<file path="src/rtl/lsb_embed_stream_if.sv">
// Valid/ready pixel stream used on both sides of the LSB embedder.
interface lsb_embed_stream_if #(
  parameter int W = 24
) ();
  logic         valid;
  logic [W-1:0] data;
  logic         ready;

  modport master (output valid, output data, input ready);
  modport slave  (input valid, input data, output ready);
endinterface

</file>
<file path="src/rtl/lsb_embed_stream.sv">
// LSB steganography embedder: message bytes are buffered in a FIFO, unpacked through a
// bit reservoir and written MSB-first into the low bits of each colour channel.
//   state | meaning
//   IDLE  | waiting for start, pixels blocked
//   EMBED | replacing LSBs until every message bit has been placed
//   PASS  | pixels copied unchanged until reset or start
module lsb_embed_stream #(
  parameter int PIX_W     = 8,
  parameter int CHANNELS  = 3,
  parameter int MAX_NBITS = 4,
  parameter int DEPTH     = 16
) (
  input  logic               clk,
  input  logic               HRESETn,
  input  logic               start,
  input  logic [2:0]         cfg_nbits,
  input  logic [15:0]        msg_len,
  input  logic               write_enable,
  input  logic [7:0]         Secret_message,
  output logic               full_flag,
  lsb_embed_stream_if.slave  pix,
  lsb_embed_stream_if.master stego,
  output logic               busy,
  output logic               done,
  output logic               underrun
);
  localparam int DW  = CHANNELS * PIX_W;
  localparam int RW  = 8 + CHANNELS * MAX_NBITS;
  localparam int CW  = $clog2(RW + 1);
  localparam int RIW = $clog2(RW);
  localparam int AW  = (DEPTH > 1) ? $clog2(DEPTH) : 1;
  localparam logic [2:0] MAXN = 3'(MAX_NBITS);

  typedef enum logic [1:0] {IDLE, EMBED, PASS} state_t;
  state_t state_q, state_d;

  logic [7:0]    mem [DEPTH];
  logic [AW-1:0] wr_ptr_q, rd_ptr_q;
  logic [AW:0]   fcnt_q;
  logic [7:0]    fifo_head;
  logic          fifo_wr, fifo_pop, fifo_empty;

  logic [RW-1:0] res_q, res_d;
  logic [CW-1:0] cnt_q, cnt_d, take;
  logic [18:0]   rem_q, rem_d, need, take_w;
  logic [15:0]   left_q;
  logic [2:0]    nbits_q;
  logic          rdy, accept, consume, last, bits_ok, latch_cfg, stall_empty;
  logic [DW-1:0] embed_data;
  int            nb, tk, idx;

  assign fifo_empty = (fcnt_q == '0);
  assign full_flag  = (fcnt_q == (AW+1)'(DEPTH));
  assign fifo_wr    = write_enable & ~full_flag;
  assign fifo_head  = mem[rd_ptr_q];
  // Top up the reservoir only while a whole byte still fits and bytes are owed.
  assign fifo_pop   = (left_q != '0) & ~fifo_empty & (cnt_q <= CW'(RW - 8));

  always_ff @(posedge clk) begin
    if (fifo_wr) mem[wr_ptr_q] <= Secret_message;
  end

  always_ff @(posedge clk) begin
    if (HRESETn) begin
      wr_ptr_q <= '0;
      rd_ptr_q <= '0;
      fcnt_q   <= '0;
    end else begin
      if (fifo_wr)  wr_ptr_q <= wr_ptr_q + 1'b1;
      if (fifo_pop) rd_ptr_q <= rd_ptr_q + 1'b1;
      case ({fifo_wr, fifo_pop})
        2'b10:   fcnt_q <= fcnt_q + 1'b1;
        2'b01:   fcnt_q <= fcnt_q - 1'b1;
        default: ;
      endcase
    end
  end

  always_comb begin
    need   = 19'(CHANNELS) * 19'(nbits_q);
    take_w = (rem_q < need) ? rem_q : need;
    take   = CW'(take_w);
  end

  always_ff @(posedge clk) begin
    if (HRESETn) state_q <= IDLE;
    else         state_q <= state_d;
  end

  always_comb begin
    state_d   = state_q;
    rdy       = 1'b0;
    latch_cfg = 1'b0;
    last      = 1'b0;
    bits_ok   = (cnt_q >= take);
    case (state_q)
      IDLE: begin
        if (start) begin
          latch_cfg = 1'b1;
          state_d   = (msg_len != '0) ? EMBED : PASS;
        end
      end
      EMBED: begin
        rdy = (~stego.valid | stego.ready) & bits_ok;
        if (pix.valid & rdy & (rem_q == take_w)) begin
          last    = 1'b1;
          state_d = PASS;
        end
      end
      PASS: begin
        rdy = ~stego.valid | stego.ready;
        if (start) state_d = IDLE;
      end
      default: state_d = IDLE;
    endcase
  end

  assign pix.ready   = rdy;
  assign accept      = pix.valid & rdy;
  assign consume     = accept & (state_q == EMBED);
  assign stall_empty = (state_q == EMBED) & pix.valid & ~bits_ok & fifo_empty & (left_q != '0);
  assign busy        = (state_q != IDLE);

  // Stream bit i lives at res_q[RW-1-i]; channel c takes bits c*nb .. c*nb+nb-1.
  always_comb begin
    embed_data = pix.data;
    nb  = int'(nbits_q);
    tk  = int'(take);
    idx = 0;
    for (int c = 0; c < CHANNELS; c++) begin
      for (int b = 0; b < MAX_NBITS; b++) begin
        idx = c * nb + nb - 1 - b;
        if (b < nb && idx >= 0 && idx < tk)
          embed_data[c*PIX_W + b] = res_q[RIW'(RW - 1 - idx)];
      end
    end
  end

  always_comb begin
    rem_d = rem_q;
    res_d = res_q;
    cnt_d = cnt_q;
    if (latch_cfg) begin
      rem_d = {msg_len, 3'b000};
      res_d = '0;
      cnt_d = '0;
    end else begin
      if (consume) begin
        rem_d = rem_q - take_w;
        res_d = res_q << take;
        cnt_d = cnt_q - take;
      end
      if (fifo_pop) begin
        res_d = res_d | (RW'(fifo_head) << (CW'(RW - 8) - cnt_d));
        cnt_d = cnt_d + CW'(8);
      end
    end
  end

  always_ff @(posedge clk) begin
    if (HRESETn) begin
      res_q       <= '0;
      cnt_q       <= '0;
      rem_q       <= '0;
      left_q      <= '0;
      nbits_q     <= MAXN;
      stego.valid <= 1'b0;
      stego.data  <= '0;
      done        <= 1'b0;
      underrun    <= 1'b0;
    end else begin
      res_q <= res_d;
      cnt_q <= cnt_d;
      rem_q <= rem_d;
      done  <= last;
      if (latch_cfg) begin
        nbits_q <= (cfg_nbits == 3'd0 || cfg_nbits > MAXN) ? MAXN : cfg_nbits;
        left_q  <= msg_len;
      end else if (fifo_pop) begin
        left_q <= left_q - 1'b1;
      end
      if (accept) begin
        stego.valid <= 1'b1;
        stego.data  <= (state_q == EMBED) ? embed_data : pix.data;
      end else if (stego.ready) begin
        stego.valid <= 1'b0;
      end
      if (start && state_q != EMBED) underrun <= 1'b0;
      else if (stall_empty)          underrun <= 1'b1;
    end
  end
endmodule

</file>
<file path="src/flat_wrapper.sv">
// flat-port wrapper written by rule: the top's interface ports become plain ports
module lsb_embed_stream_flat 
#(
  parameter int PIX_W     = 8,
  parameter int CHANNELS  = 3,
  parameter int MAX_NBITS = 4,
  parameter int DEPTH     = 16
)
  (clk, HRESETn, start, cfg_nbits, msg_len, write_enable, Secret_message, full_flag, busy, done, underrun, pix_valid, pix_data, pix_ready, stego_valid, stego_data, stego_ready);
  lsb_embed_stream_if #(.W((24))) pix_i ();
  lsb_embed_stream_if #(.W((24))) stego_i ();
  input  logic clk;
  input  logic HRESETn;
  input  logic start;
  input  logic [2:0] cfg_nbits;
  input  logic [15:0] msg_len;
  input  logic write_enable;
  input  logic [7:0] Secret_message;
  output logic full_flag;
  output logic busy;
  output logic done;
  output logic underrun;
  input wire logic [$bits(pix_i.valid)-1:0] pix_valid;
  input wire logic [$bits(pix_i.data)-1:0] pix_data;
  output wire logic [$bits(pix_i.ready)-1:0] pix_ready;
  output wire logic [$bits(stego_i.valid)-1:0] stego_valid;
  output wire logic [$bits(stego_i.data)-1:0] stego_data;
  input wire logic [$bits(stego_i.ready)-1:0] stego_ready;
  assign pix_i.valid = pix_valid;
  assign pix_i.data = pix_data;
  assign pix_ready = pix_i.ready;
  assign stego_valid = stego_i.valid;
  assign stego_data = stego_i.data;
  assign stego_i.ready = stego_ready;
  lsb_embed_stream #(.PIX_W(PIX_W), .CHANNELS(CHANNELS), .MAX_NBITS(MAX_NBITS), .DEPTH(DEPTH)) u_core (.clk(clk), .HRESETn(HRESETn), .start(start), .cfg_nbits(cfg_nbits), .msg_len(msg_len), .write_enable(write_enable), .Secret_message(Secret_message), .full_flag(full_flag), .pix(pix_i), .stego(stego_i), .busy(busy), .done(done), .underrun(underrun));
endmodule
</file>
<file path="config.mk">
export PLATFORM = ihp-sg13g2
export DESIGN_NAME = lsb_embed_stream_flat
export DESIGN_NICKNAME = d
export VERILOG_FILES = /design/src/rtl/lsb_embed_stream_if.sv /design/src/rtl/lsb_embed_stream.sv /design/src/flat_wrapper.sv
export SDC_FILE = /design/constraint.sdc
export NUM_CORES = 1
export LEC_CHECK = 0
export ABC_AREA = 1
export BUFFER_PORTS_ARGS = -buffer_cell sg13g2_buf_1
export CORE_MARGIN = 20
export CORE_UTILIZATION = 48
export CTS_CLUSTER_SIZE = 5
export DETAILED_ROUTE_END_ITERATION = 16
export GPL_TIMING_DRIVEN = 1
export PLACE_DENSITY = 0.67
export SYNTH_ARGS = -nofsm -noshare
export SYNTH_HDL_FRONTEND = slang
export SYNTH_SLANG_ARGS = --single-unit
</file>
<file path="constraint.sdc">
create_clock -name clk -period 5.2 [get_ports clk]
set_input_delay 0.52 -clock clk [delete_from_list [all_inputs] [get_ports clk]]
set_output_delay 0.52 -clock clk [all_outputs]
set_load 0.05 [all_outputs]
</file>
After elaboration in Yosys (flattened, before gate mapping) --
Memory sizes are Yosys's and may differ from the RTL's. A register that Yosys moved wholly into a read port is not among the register bits. Index checks and enable logic that the tools add are counted.
Word-level totals: bits in registers 105, RAM bits 128, input bits 57, output and inout port bits 30, word-level logic and storage cells 243, memories 1
Operators by class: $add $sub $neg 35, multiply operators 1, magnitude comparators 44, equal/unequal tests 10, shift-type cells 2, muxes and demuxes 77, bitwise logic cells 19, reductions and logical operators 40
Memories:
- u_core.mem | words 16, bits a word 8, read ports 1, clocked after Yosys merged registers in 1, write ports 1, RTL line lsb_embed_stream.sv:37 | logic [7:0] mem [DEPTH];
Operator list (count):
- 32-bit by 1-bit greater-or-equal comparator with 1-bit output, second input constant | 11
- 32-bit by 6-bit < comparator with 1-bit output | 11
- 32-bit by 3-bit subtractor with 32-bit output, second input constant | 4
- 5-bit by 7-bit < comparator with 1-bit output, second input constant | 12
- 20-bit two-way mux | 4
- 32-bit by 2-bit subtractor with 32-bit output, second input constant | 2
- 1-bit binary-select mux with 5-bit select | 12
- 19-bit two-way mux | 3
- 5-bit subtractor, first input constant | 11
- 1-bit two-way mux | 43
- 16-bit two-way mux | 2
- 16-bit nonzero test | 2
- 1-bit logical AND | 25
- 20-bit bitwise OR | 1
- 20-bit by 5-bit left shift with 20-bit output | 1
- 8-bit by 5-bit left shift with 20-bit output | 1
- 19-bit == test | 1
- 19-bit by 5-bit < comparator with 1-bit output | 1
- 19-bit subtractor | 1
- 16-bit by 1-bit subtractor with 16-bit output, second input constant | 1
- 5-bit two-way mux | 3
- 1-bit bitwise AND | 12
- 5-bit case mux with 2 select lines | 1
- 2-bit nonzero test | 5
- 40 further kinds | 58

Depth between registers and ports, before layout --
Gate-level depths: netlist of the first run.
word-level depth 14, depth in mapped cells 41

Worst setup path after synthesis of the first run --
No wires, ideal clock.
kind reg-to-reg, from register u_core.nbits_q[1], to register u_core.res_q[13], setup time 0.126 ns, data arrival time 2.665 ns, required time 5.074 ns, slack 2.409 ns, cell stages (with the launch flop) 42, cell sequence dfrbpq_1 buf_16 nand2_2 buf_8 inv_8 nand2_2 nand2_1 buf_4 nand2_2 nand3_1 buf_4 nand2_2 buf_8 nand2_1 nand2_2 buf_8 nand2_2 a21oi_2 [... 6 more ...] nand2_2 nand2_2 nor2b_2 buf_8 nand3_1 buf_4 nand2_2 buf_8 nand2_2 nand2_1 nand2_1 buf_4 inv_2 buf_4 nand3_1 nand2_1 nand2_1 a21oi_1
Between the ends: cells in the longest elaborated chain, start to end 14, elaborated cells on any way between the ends 18, those cells by class add/sub: 2; mul: 1; order compare: 2; shift: 2; mux: 7; bitwise: 4
Ends and longest elaborated chain:
- start: declaration | RTL line lsb_embed_stream.sv:47 | logic [2:0] nbits_q;
- start signal: assignment | RTL line lsb_embed_stream.sv:177 | nbits_q <= (cfg_nbits == 3'd0 || cfg_nbits > MAXN) ? MAXN : cfg_nbits;
- 2-bit by 3-bit multiplier with 5-bit output (*) | RTL line lsb_embed_stream.sv:80 | need = 19'(CHANNELS) * 19'(nbits_q);
- 19-bit by 5-bit < comparator with 1-bit output | RTL line lsb_embed_stream.sv:81 | take_w = (rem_q < need) ? rem_q : need;
- 19-bit two-way mux (*) | RTL line lsb_embed_stream.sv:81
- 5-bit greater-or-equal comparator | RTL line lsb_embed_stream.sv:95 | bits_ok = (cnt_q >= take);
- 1-bit bitwise AND | RTL line lsb_embed_stream.sv:104 | rdy = (~stego.valid | stego.ready) & bits_ok;
- 1-bit case mux with 2 select lines | RTL line lsb_embed_stream.sv:96 | case (state_q)
- 1-bit bitwise AND | RTL line lsb_embed_stream.sv:119 | assign accept = pix.valid & rdy;
- 1-bit bitwise AND | RTL line lsb_embed_stream.sv:120 | assign consume = accept & (state_q == EMBED);
- 5-bit two-way mux | RTL line lsb_embed_stream.sv:148 | if (consume) begin
- 5-bit two-way mux | RTL line lsb_embed_stream.sv:143 | if (latch_cfg) begin
- 4-bit by 5-bit subtractor with 5-bit output | RTL line lsb_embed_stream.sv:154 | res_d = res_d | (RW'(fifo_head) << (CW'(RW - 8) - cnt_d));
- 8-bit by 5-bit left shift with 20-bit output | RTL line lsb_embed_stream.sv:154
- 20-bit bitwise OR | RTL line lsb_embed_stream.sv:154
- 20-bit two-way mux (*) | RTL line lsb_embed_stream.sv:153 | if (fifo_pop) begin
- end signal: assignment | RTL line lsb_embed_stream.sv:172 | res_q <= res_d;
- end: declaration | RTL line lsb_embed_stream.sv:43 | logic [RW-1:0] res_q, res_d;
Mark *: on every way between the ends. The rest lies on a longest branch, timed or not. The select of a mux whose other input is x is not followed. A chain may end at the register's enable or synchronous reset.

Worst setup path after layout of the first run --
from register u_core.nbits_q[0], to register u_core.res_q[15]
The elaborated chain is that of the path after synthesis.

==> results of run 1 <==
## worst max-delay path by stage
stage | end | slack, ns | start
3_3_place_gp | u_core.res_q[14]$_SDFF_PP0_ | 1.52 | u_core.nbits_q[0]$_SDFFE_PP0P_
4_1_cts | u_core.res_q[15]$_SDFF_PP0_ | 1.31 | u_core.nbits_q[0]$_SDFFE_PP0P_
5_1_grt | u_core.res_q[15]$_SDFF_PP0_ | 0.87 | u_core.nbits_q[1]$_SDFFE_PP0P_
3_5_place_dp | u_core.res_q[15]$_SDFF_PP0_ | 1.34 | u_core.nbits_q[0]$_SDFFE_PP0P_
6_report | u_core.res_q[15]$_SDFF_PP0_ | 1.26 | u_core.nbits_q[0]$_SDFFE_PP0P_
2_1_floorplan | u_core.res_q[13]$_SDFF_PP0_ | 2.41 | u_core.nbits_q[1]$_SDFFE_PP0P_
## cell type report
type	instances	area (um^2)	area share, %
Multi-Input combinational cell	1486	13100	41.1
Sequential cell	237	11600	36.6
Clock buffer	58	2410	7.60
Timing Repair Buffer	248	1800	5.67
Tie cell	237	1720	5.42
Inverter	203	1160	3.66
## logic make-up (layout without fill, tap and decap cells)
| family | Yosys count | after routing | synth area share (%) |
|---|---|---|---|
| xor+xnor | 32 | 32 | 1.70 |
| compound gates | 601 | 601 | 20.8 |
| mux | 6 | 6 | 0.398 |
| buf+inv | 369 | 509 | 9.86 |
| flops | 237 | 237 | 42.4 |
| other cells | 1 | 237 | 0.0265 |
| simple gates | 847 | 847 | 24.8 |
## cells in the final DEF, fill, tap and decap left out, types with 11 or more instances in the layout
master	count
a22oi_1	33
inv_1	194
nand2_2	31
a21o_1	15
nor2b_1	25
nand3_1	114
buf_1	247
nor2_2	11
buf_16	48
nor2_1	169
a221oi_1	21
tiehi	237
nand2_1	413
o21ai_1	316
a21oi_1	214
xnor2_1	22
nor3_1	25
nand2b_1	26
dfrbpq_1	237
## registers in the layout, summed over array words and instances, names as in the netlist, named ones only
register and flops:
u_core.wr_ptr_q 4, u_core.done 1, u_core.nbits_q 3, u_core.rd_ptr_q 4
u_core.cnt_q 5, u_core.rem_q 19, u_core.state_q 2, u_core.underrun 1
u_core.mem 128, u_core.left_q 16, u_core.fcnt_q 5, u_core.res_q 20
u_core.stego.data 24, u_core.stego.valid 1
## power breakdown
group          internal (mW)  switching, mW  total (mW)
Sequential              2.85          0.151        3.00
Clock                   1.47          0.649        2.12
Combinational          0.613           1.20        1.82
## tightest hold or removal path, stage by stage, from the launching register on
cell and delay, ns:
dfrbpq_1 0.17, nand2_1 0.04, o21ai_1 0.04
## through the flow
| stage | hold slack, ns | worst slack [ns] |
|---|---|---|
| 3_3_place_gp | 0.275 | 1.52 |
| 5_1_grt | 0.302 | 0.874 |
| 6_report | 0.285 | 1.26 |
| 3_5_place_dp | 0.281 | 1.34 |
| 4_1_cts | 0.288 | 1.31 |
| 2_1_floorplan | 0.266 | 2.41 |
## metal layers
metal   vias to the layer above  routed length (um)  global-route usage (%)
Metal1                     7568                   -                       -
Metal2                     6782               30000                    24.7
Metal3                      486               27000                    16.3
Metal4                        6                3330                   0.233
Metal5                        -                  39                       0
==> flow_summary.ini, run 1 <==
[setup_path]
rrSetupSlack_ns = 1.26
r2r-end = u_core.res_q[15]$_SDFF_PP0_
crit_top_cell = nand2_2
r2r_cells = 29
crit_type = reg2reg
worstReg2RegStart = u_core.nbits_q[0]$_SDFFE_PP0P_
cp_data_required_time_ns = 5.39
critPathArrivalTime_ns = 4.13
cp_max_fo = 8
cpMaxStageDelayCell = xnor2_1
worstSetupPathDepth = 29
cp_top_family = simple AND/OR/NAND/NOR gates
crit_path_end_kind = register
path_buf_inv = 6
crit_path_max_incr_delay_ns = 0.38
critPathLaunchType = register

[layout]
fillerInstances = 3274
utilization_pct = 56.8
layout.nets = 2527
drive_gt1_share_pct = 4.78
syn_to_final_growth_pct = 16.0
finalNonFillerCells = 2469
stdcell_area_mm2 = 0.0318
diodes = 0

[floorplanning]
io_pins = 87
die-area_mm2 = 0.0777
rows = 62
chipHeight_um = 279
fp.dieW_um = 279
start_util_pct = 49.0
taps = 0
core_mm2 = 0.0559

[synthesis]
synthTopCellsByCount = 413 x nand2_1, 316 x o21ai_1, 237 x dfrbpq_1, 214 x a21oi_1, 194 x inv_1
synthCells = 2093
yosysSeqAreaShare_pct = 42.4
yosysWarnings = 1
ys_top_cells_by_area = dfrbpq_1 42%, nand2_1 11%, o21ai_1 10%
ys_ff_latch = 237
yosysMostFrequentCell = nand2_1
synth_flop_cell = dfrbpq_1
synth_top_area_cell = dfrbpq_1
syn_avg_cell_area_um2 = 13.1
synth_area_mm2 = 0.0274
synth.top_cell.area_share_pct = 42.4
synth_cell_type_count = 36

[routing]
vias_per_cell = 6.01
vias = 14800
wirelength_mm = 60.4
antenna_left = 0
wl_per_cell_um = 24.4
drtIter0Drc = 880
first_pass_iters = 5
drc_errors = 0

[timing]
rsz0062_at_grt = false
worst_slew_pin_slew_ns = 0.468
finalCriticalPeriod_ns = 3.94
slew_violations = 0
finalSetupViolCount = 0
hold_violations = 0
drv_fanout = 0
fmax_mhz = 254
tns_ns = 0
slew_headroom_pct = 81.3
min_period_over_period_pct = 75.7
fin_skew_ns = 0.0206

[power_and_ir_drop]
power_density_mw_per_mm2 = 219
p_total_mw = 6.94
vdd_drop_max_mv = 5.70
leakage_nw = 1630

[grt]
grt_pass1_wl_mm = 94.1
antenna_found_initial = 0
grt_max_degree = 9
grt_pass1_vias = 14400
grt.overflow.total = 0
gr-usage-all-layers_pct = 10.1

[clock_network]
cts_setup_buffers = 0
cts_made_buffers = 57
worstSkewPairLatency_ns = 0.33
ctsHoldBuffers = 0
root_buffer = buf_8
tritoncts = built
clk_pin_slew_ns = 0.02
ctsLongestPathBuffers = 3
cts_sinks = 237
cts.htree.levels = 3
cts_resized = 0

[worst_hold_path]
hp-class = reg2reg
whs_endpoint = u_core.mem[1][7]$_DFFE_PP_
worstHoldStart = u_core.mem[1][7]$_DFFE_PP_
hold_depth = 2

[placed_design]
gp_congestion = 0.562
port_buffers = 86
dp.cells = 2411
postPlaceCellArea_mm2 = 0.0293
post-dp-hpwl_mm = 47.9

[run_status]
status = finished, final reports clean

[run]
maxCapViolCount = 0
No activity file was read; power rests on OpenSTA's default activity.
==> run 2: changes to the inputs <==
--- a/config.mk
+++ b/config.mk
@@ -5,7 +5,7 @@
 export SDC_FILE = /design/constraint.sdc
 export NUM_CORES = 1
 export LEC_CHECK = 0
-export ABC_AREA = 1
+export ABC_AREA = 0
 export BUFFER_PORTS_ARGS = -buffer_cell sg13g2_buf_1
 export CORE_MARGIN = 20
 export CORE_UTILIZATION = 48
==> constraint.sdc (replaced) <==
create_clock -name clk -period 3.9 [get_ports clk]
set_input_delay 0.39 -clock clk [delete_from_list [all_inputs] [get_ports clk]]
set_output_delay 0.39 -clock clk [all_outputs]
set_load 0.05 [all_outputs]
==> run 2 against run 1 <==
Via count decreased by 11%. Register-to-register slack got worse by 0.66 ns. Die area increased by 3.4%. Maximum frequency increased by 19%. First-iteration DRC count decreased by 7.5%. Count of clock-buffer cells in the layout unchanged. Largest power group unchanged. Highest routed layer unchanged.
==> flow_summary.ini, run 2 <==
[clock_network]
root_buffer = buf_8
cts_made_buffers = 57
ctsLongestPathBuffers = 3
cts_sinks = 237
cts_setup_buffers = 0
cts_resized = 0
tritoncts = built
ctsHoldBuffers = 0
worstSkewPairLatency_ns = 0.33
clk_pin_slew_ns = 0.02
cts.htree.levels = 3

[layout]
final_cell_mix = 240 x buf_1, 237 x dfrbpq_1, 237 x tiehi
syn_to_final_growth_pct = 13.8
layout.nets = 2058
final_common_cell = buf_1
finalNonFillerCells = 2000
largestRegisters = u_core.mem x128, u_core.stego.data x24, u_core.res_q x20
largest_reg_flops = 128
drive_gt1_share_pct = 3.55
largest_register = u_core.mem
diodes = 0

[setup_path]
crit_path_max_incr_delay_ns = 0.30
critPathArrivalTime_ns = 3.50
cp_data_required_time_ns = 4.11
critPathLaunchType = register
crit_top_cell = buf_1
crit_path_end_kind = register
crit_chain = buf_1 -> nand3b_1 -> o21ai_1 -> a22oi_1 -> o21ai_1 -> buf_1 -> buf_1 -> buf_1 -> mux2_1 -> buf_1 -> buf_1 -> mux4_1 -> a22oi_1 -> nand2b_1 -> a21oi_1 -> a21o_1 -> a21o_1
crit_type = reg2reg
cpMaxStageDelayCell = dfrbpq_1
cp_max_fo = 8

[routing]
drc_errors = 0
wl_metal4_mm = 2.50
antenna_left = 0
vias_per_cell = 6.57
wirelength_mm = 57.7
wl_per_cell_um = 28.8
drt-metal2-wl_mm = 30.2
drtIter0Drc = 814
vias = 13100
first_pass_iters = 4
wl_metal3_mm = 25.0

[synthesis]
yosysSeqAreaShare_pct = 40.8
synth_flop_cell = dfrbpq_1
yosysMostFrequentCell = dfrbpq_1
synthTopCellsByCount = 237 x dfrbpq_1, 207 x mux2_1, 162 x buf_1, 134 x a21oi_1, 129 x nand2_1
synth_cell_type_count = 39
ys_ff_latch = 237
syn_avg_cell_area_um2 = 16.9
yosysWarnings = 1
ys_top_cells_by_area = dfrbpq_1 41%, mux2_1 13%, mux4_1 8.2%
synthCells = 1686
synth.top_cell.area_share_pct = 40.8
synth_top_area_cell = dfrbpq_1
synth_area_mm2 = 0.0285

[timing]
slew_violations = 0
drv_fanout = 0
finalSetupViolCount = 0
fmax_mhz = 304
finalCriticalPeriod_ns = 3.29
tns_ns = 0
hold_violations = 0
fin_skew_ns = 0.0195
slew_headroom_pct = 59.9
rsz0062_at_grt = false
min_period_over_period_pct = 84.5
worst_slew_pin_slew_ns = 1.01

[power_and_ir_drop]
leakage_nw = 1770
vdd_drop_max_mv = 3.28
power_density_mw_per_mm2 = 286
p_total_mw = 9.25

[placed_design]
post-dp-hpwl_mm = 44.7
gp_congestion = 0.516
dp.cells = 1942
port_buffers = 86

[floorplanning]
taps = 0
fp.dieW_um = 283
die-area_mm2 = 0.0804
core_mm2 = 0.0578
rows = 63
chipHeight_um = 283
io_pins = 87
start_util_pct = 49.2

[worst_hold_path]
hp-class = in2reg

[grt]
antenna_found_initial = 0
grt_pass1_vias = 13300
grt.overflow.total = 0
gr-usage-all-layers_pct = 9.23
grt_pass1_wl_mm = 90.1
grt_max_degree = 9

[run]
maxCapViolCount = 0

[run_status]
status = finished, final reports clean
==> run 2: changes by cell type in the layout (fill, tap and decap cells not counted), sizes merged, moves of 54 or more <==
cell | before | now
o21ai | 316 | 124
nand2 | 444 | 130
inv | 203 | 41
mux2 | 6 | 207
mux4 | 0 | 61
nor2 | 180 | 126
a21oi | 216 | 137
nand3 | 114 | 44
==> run 2: cell families after synthesis <==
group | count (synthesis) | synth area share (%)
simple gates | 514 | 15.4
mux | 268 | 21.4
xor+xnor | 40 | 2.04
compound gates | 363 | 12.7
other cells | 1 | 0.0255
flops | 237 | 40.8
buf+inv | 263 | 7.65
==> run 2: worst paths after layout <==
| check | endpoint | depth (start not counted) | start | slack [ns] |
|---|---|---|---|---|
| setup reg to reg | u_core.res_q[9]$_SDFF_PP0_ | 17 | u_core.rem_q[3]$_SDFFE_PP0P_ | 0.61 |
| hold reg to reg | u_core.stego.data[8]$_SDFFE_PP0P_ | 2 | u_core.stego.data[8]$_SDFFE_PP0P_ | 0.29 |
| setup / recovery | u_core.res_q[9]$_SDFF_PP0_ | 17 | u_core.rem_q[3]$_SDFFE_PP0P_ | 0.61 |
| hold / removal | u_core.stego.data[6]$_SDFFE_PP0P_ | 3 | pix_data[6] | 0.23 |
==> run 2: area by class of cell <==
type / instances / area [um^2]
Tie cell: 237 / 1720
Clock buffer: 58 / 2410
Timing Repair Buffer: 242 / 1760
Sequential cell: 237 / 11600
Multi-Input combinational cell: 1185 / 14700
Inverter: 41 / 227
Fill cell: 3111 / 25400
==> run 2: critical path: cells and delay by family (launching register included) <==
family | cells | cell delay, ns
muxes | 2 | 0.45
and+or+nand+nor | 2 | 0.25
DFF | 1 | 0.30
buffers and inverters | 6 | 1.35
AOI/OAI and AO/OA | 7 | 0.83
==> run 2: metal layers <==
| layer | GRT usage [%] | part of all wire, % | vias up |
|---|---|---|---|
| Metal1 | - | - | 6575 |
| Metal2 | 23.4 | 52 | 6143 |
| Metal3 | 14.3 | 43 | 419 |
| Metal4 | 0.187 | 4.3 | 8 |
| Metal5 | 0 | 0.064 | - |
==> run 2: through the flow <==
| stage | hold WS (ns) | cell area, um^2 | setup slack [ns] | util, % |
|---|---|---|---|---|
| 6_report | 0.229 | 32400 | 0.605 | 56.0 |
| 3_5_place_dp | 0.286 | 30000 | 0.722 | 51.8 |
| 3_3_place_gp | 0.282 | 30000 | 0.840 | 51.8 |
| 2_1_floorplan | 0.290 | 30200 | 1.42 | - |
| 4_1_cts | 0.199 | 32400 | 0.682 | 56.0 |
| 5_1_grt | 0.199 | 32400 | 0.363 | 56.0 |
==> run 2: where the power goes <==
group / total, mW / switching, mW / internal [mW]
Sequential: 4.09 / 0.248 / 3.84
Clock: 2.81 / 0.848 / 1.96
Combinational: 2.35 / 1.23 / 1.12
==> run 3: changes to the inputs <==
--- a/config.mk
+++ b/config.mk
@@ -12,7 +12,7 @@
 export CTS_CLUSTER_SIZE = 5
 export DETAILED_ROUTE_END_ITERATION = 16
 export GPL_TIMING_DRIVEN = 1
-export PLACE_DENSITY = 0.67
+export PLACE_DENSITY = 0.7
 export SYNTH_ARGS = -nofsm -noshare
 export SYNTH_HDL_FRONTEND = slang
 export SYNTH_SLANG_ARGS = --single-unit
==> constraint.sdc (replaced) <==
create_clock -name clk -period 2.8 [get_ports clk]
set_input_delay 0.28 -clock clk [delete_from_list [all_inputs] [get_ports clk]]
set_output_delay 0.28 -clock clk [all_outputs]
set_load 0.05 [all_outputs]
==> run 3 against run 2 <==
Setup slack got worse by 0.48 ns. Clock power increased by 39%. Cell count grew 2.1%. Flip-flop and latch count unchanged. Critical path type unchanged. Highest routed layer unchanged.
==> flow_summary.ini, run 3 (synthesized netlist as in run 2, its figures left out) <==
[layout]
largest_reg_flops = 128
multi_input_area_mm2 = 0.0147
final_common_cell = buf_1
layout.nets = 2100
syn_to_final_growth_pct = 15.5
drive_gt1_share_pct = 5.48
largest_register = u_core.mem
final_cell_mix = 252 x buf_1, 237 x tiehi, 236 x dfrbpq_1
diodes = 0
largestRegisters = u_core.mem x128, u_core.stego.data x24, u_core.res_q x20
seq_area_mm2 = 0.0116
stdcell_area_mm2 = 0.0329
fillerInstances = 3083

[clock_network]
cts_made_buffers = 57
tritoncts = built
cts.htree.levels = 3
root_buffer = buf_8
worstSkewPairLatency_ns = 0.32
ctsLongestPathBuffers = 3
ctsHoldBuffers = 0
cts_sinks = 237
clk_pin_slew_ns = 0.02

[timing]
tns_ns = 0
holdWs_ns = 0.132
min_period_over_period_pct = 95.5
fmax_mhz = 374
finalSetupViolCount = 0
slew_violations = 0
slew_headroom_pct = 81.5
finalCriticalPeriod_ns = 2.67
drv_fanout = 0
fin_skew_ns = 0.0143
hold_violations = 0
worst_slew_pin_slew_ns = 0.464

[routing]
first_pass_iters = 5
wirelength_mm = 58.8
vias_per_cell = 6.56
wl_per_cell_um = 28.8
antenna_left = 0
drtIter0Drc = 694
vias = 13400
drc_errors = 0

[placed_design]
port_buffers = 86
gp_congestion = 0.528
postPlaceCellArea_mm2 = 0.0303
post-dp-hpwl_mm = 45.6

[power_and_ir_drop]
intPower_mw = 9.70
power_density_mw_per_mm2 = 395
pwr-share-comb_pct = 25.9
switching_power_mw = 3.26
power_frac_clock_pct = 30.0
sw_frac_of_total_pct = 25.1
leakage_nw = 1750
sequentialPowerShare_pct = 44.0
vdd_drop_max_mv = 6.58

[grt]
grt_pass1_vias = 13300
grt_pass1_wl_mm = 91.6
grt.overflow.total = 0
antenna_found_initial = 0
grt_max_degree = 9
gr-usage-all-layers_pct = 9.39

[setup_path]
critPathLaunchType = register
crit_type = reg2reg
cp_data_required_time_ns = 3.00
critPathArrivalTime_ns = 2.87
cp_max_fo = 8
crit_path_end_kind = register

[floorplanning]
core_mm2 = 0.0578
rows = 63
start_util_pct = 49.2
io_pins = 87
die-area_mm2 = 0.0804
fp.dieW_um = 283
chipHeight_um = 283
taps = 0

[run]
maxCapViolCount = 0

[worst_hold_path]
hp-class = in2reg

[run_status]
status = finished, final reports clean
-- run 3: cell count changes in the layout (fill, tap and decap cells not counted), sizes merged --
cell / before / now
buf: 300 / 342
-- run 3: layout make-up --
cell class / count / area share, %
multi-input cells: 1185 / 44.7
inverters: 41 / 0.690
flip-flops and latches: 237 / 35.3
clock buffers: 58 / 7.34
repair buffers: 284 / 6.68
tie cells: 237 / 5.23
-- run 3: critical path, stage by stage, from the launching register on --
cell and delay, ns:
dfrbpq_1 0.21, buf_8 0.11, nand3b_1 0.12, o21ai_1 0.12, a22oi_1 0.12, o21ai_1 0.19
buf_1 0.12, buf_2 0.14, buf_1 0.19, mux2_2 0.27, buf_2 0.16, mux2_1 0.16
o21ai_1 0.15, o21ai_1 0.09, a221oi_1 0.20, nor2_1 0.09, a21o_1 0.11
-- run 3: final timing paths --
path / from / end / slack (ns) / cells after the start
max: u_core.nbits_q[2]$_SDFFE_PP1P_ / u_core.res_q[17]$_SDFF_PP0_ / 0.13 / 16
min: pix_data[7] / u_core.stego.data[7]$_SDFFE_PP0P_ / 0.13 / 3
max reg2reg: u_core.nbits_q[2]$_SDFFE_PP1P_ / u_core.res_q[17]$_SDFF_PP0_ / 0.13 / 16
min reg2reg: u_core.stego.data[9]$_SDFFE_PP0P_ / u_core.stego.data[9]$_SDFFE_PP0P_ / 0.29 / 2
-- run 3: repair_timing --
action / in CTS / in global routing
setup buffers: 2 / 6
pin swaps: 2 / 4
resized for setup: 1 / 21
setup endpoints to repair: 5 / 23
-- run 3: stage by stage --
| step | std cells | setup slack (ns) | util, % | power, mW |
|---|---|---|---|---|
| after floorplan | 1922 | 0.322 | - | 8.30 |
| after global placement | 1976 | 0.0412 | 52.4 | 8.94 |
| after detailed placement | 1976 | -0.0220 | 52.4 | 9.01 |
| after CTS | 2036 | 0.0128 | 56.6 | 12.9 |
| after global routing | 2042 | -0.0142 | 56.8 | 13.5 |
| final | 2042 | 0.127 | 56.8 | 13.0 |
-- run 3: metal layers --
| metal | GRT usage [%] | routed length, um | part of all wire, % | vias to the layer above |
|---|---|---|---|---|
| Metal1 | - | - | - | 6661 |
| Metal2 | 23.8 | 30600 | 52 | 6237 |
| Metal3 | 14.4 | 25300 | 43 | 494 |
| Metal4 | 0.380 | 2800 | 4.8 | 9 |
| Metal5 | 0 | 91 | 0.15 | - |
-- run 3: power groups by stage --
| stage | Clock [mW] | Combinational (mW) | Sequential [mW] |
|---|---|---|---|
| after floorplan | 0 | 2.77 | 5.54 |
| after global placement | 0 | 3.23 | 5.72 |
| after detailed placement | 0 | 3.28 | 5.74 |
| after CTS | 3.93 | 3.31 | 5.70 |
| after global routing | 4.05 | 3.64 | 5.76 |
| final | 3.90 | 3.36 | 5.71 |
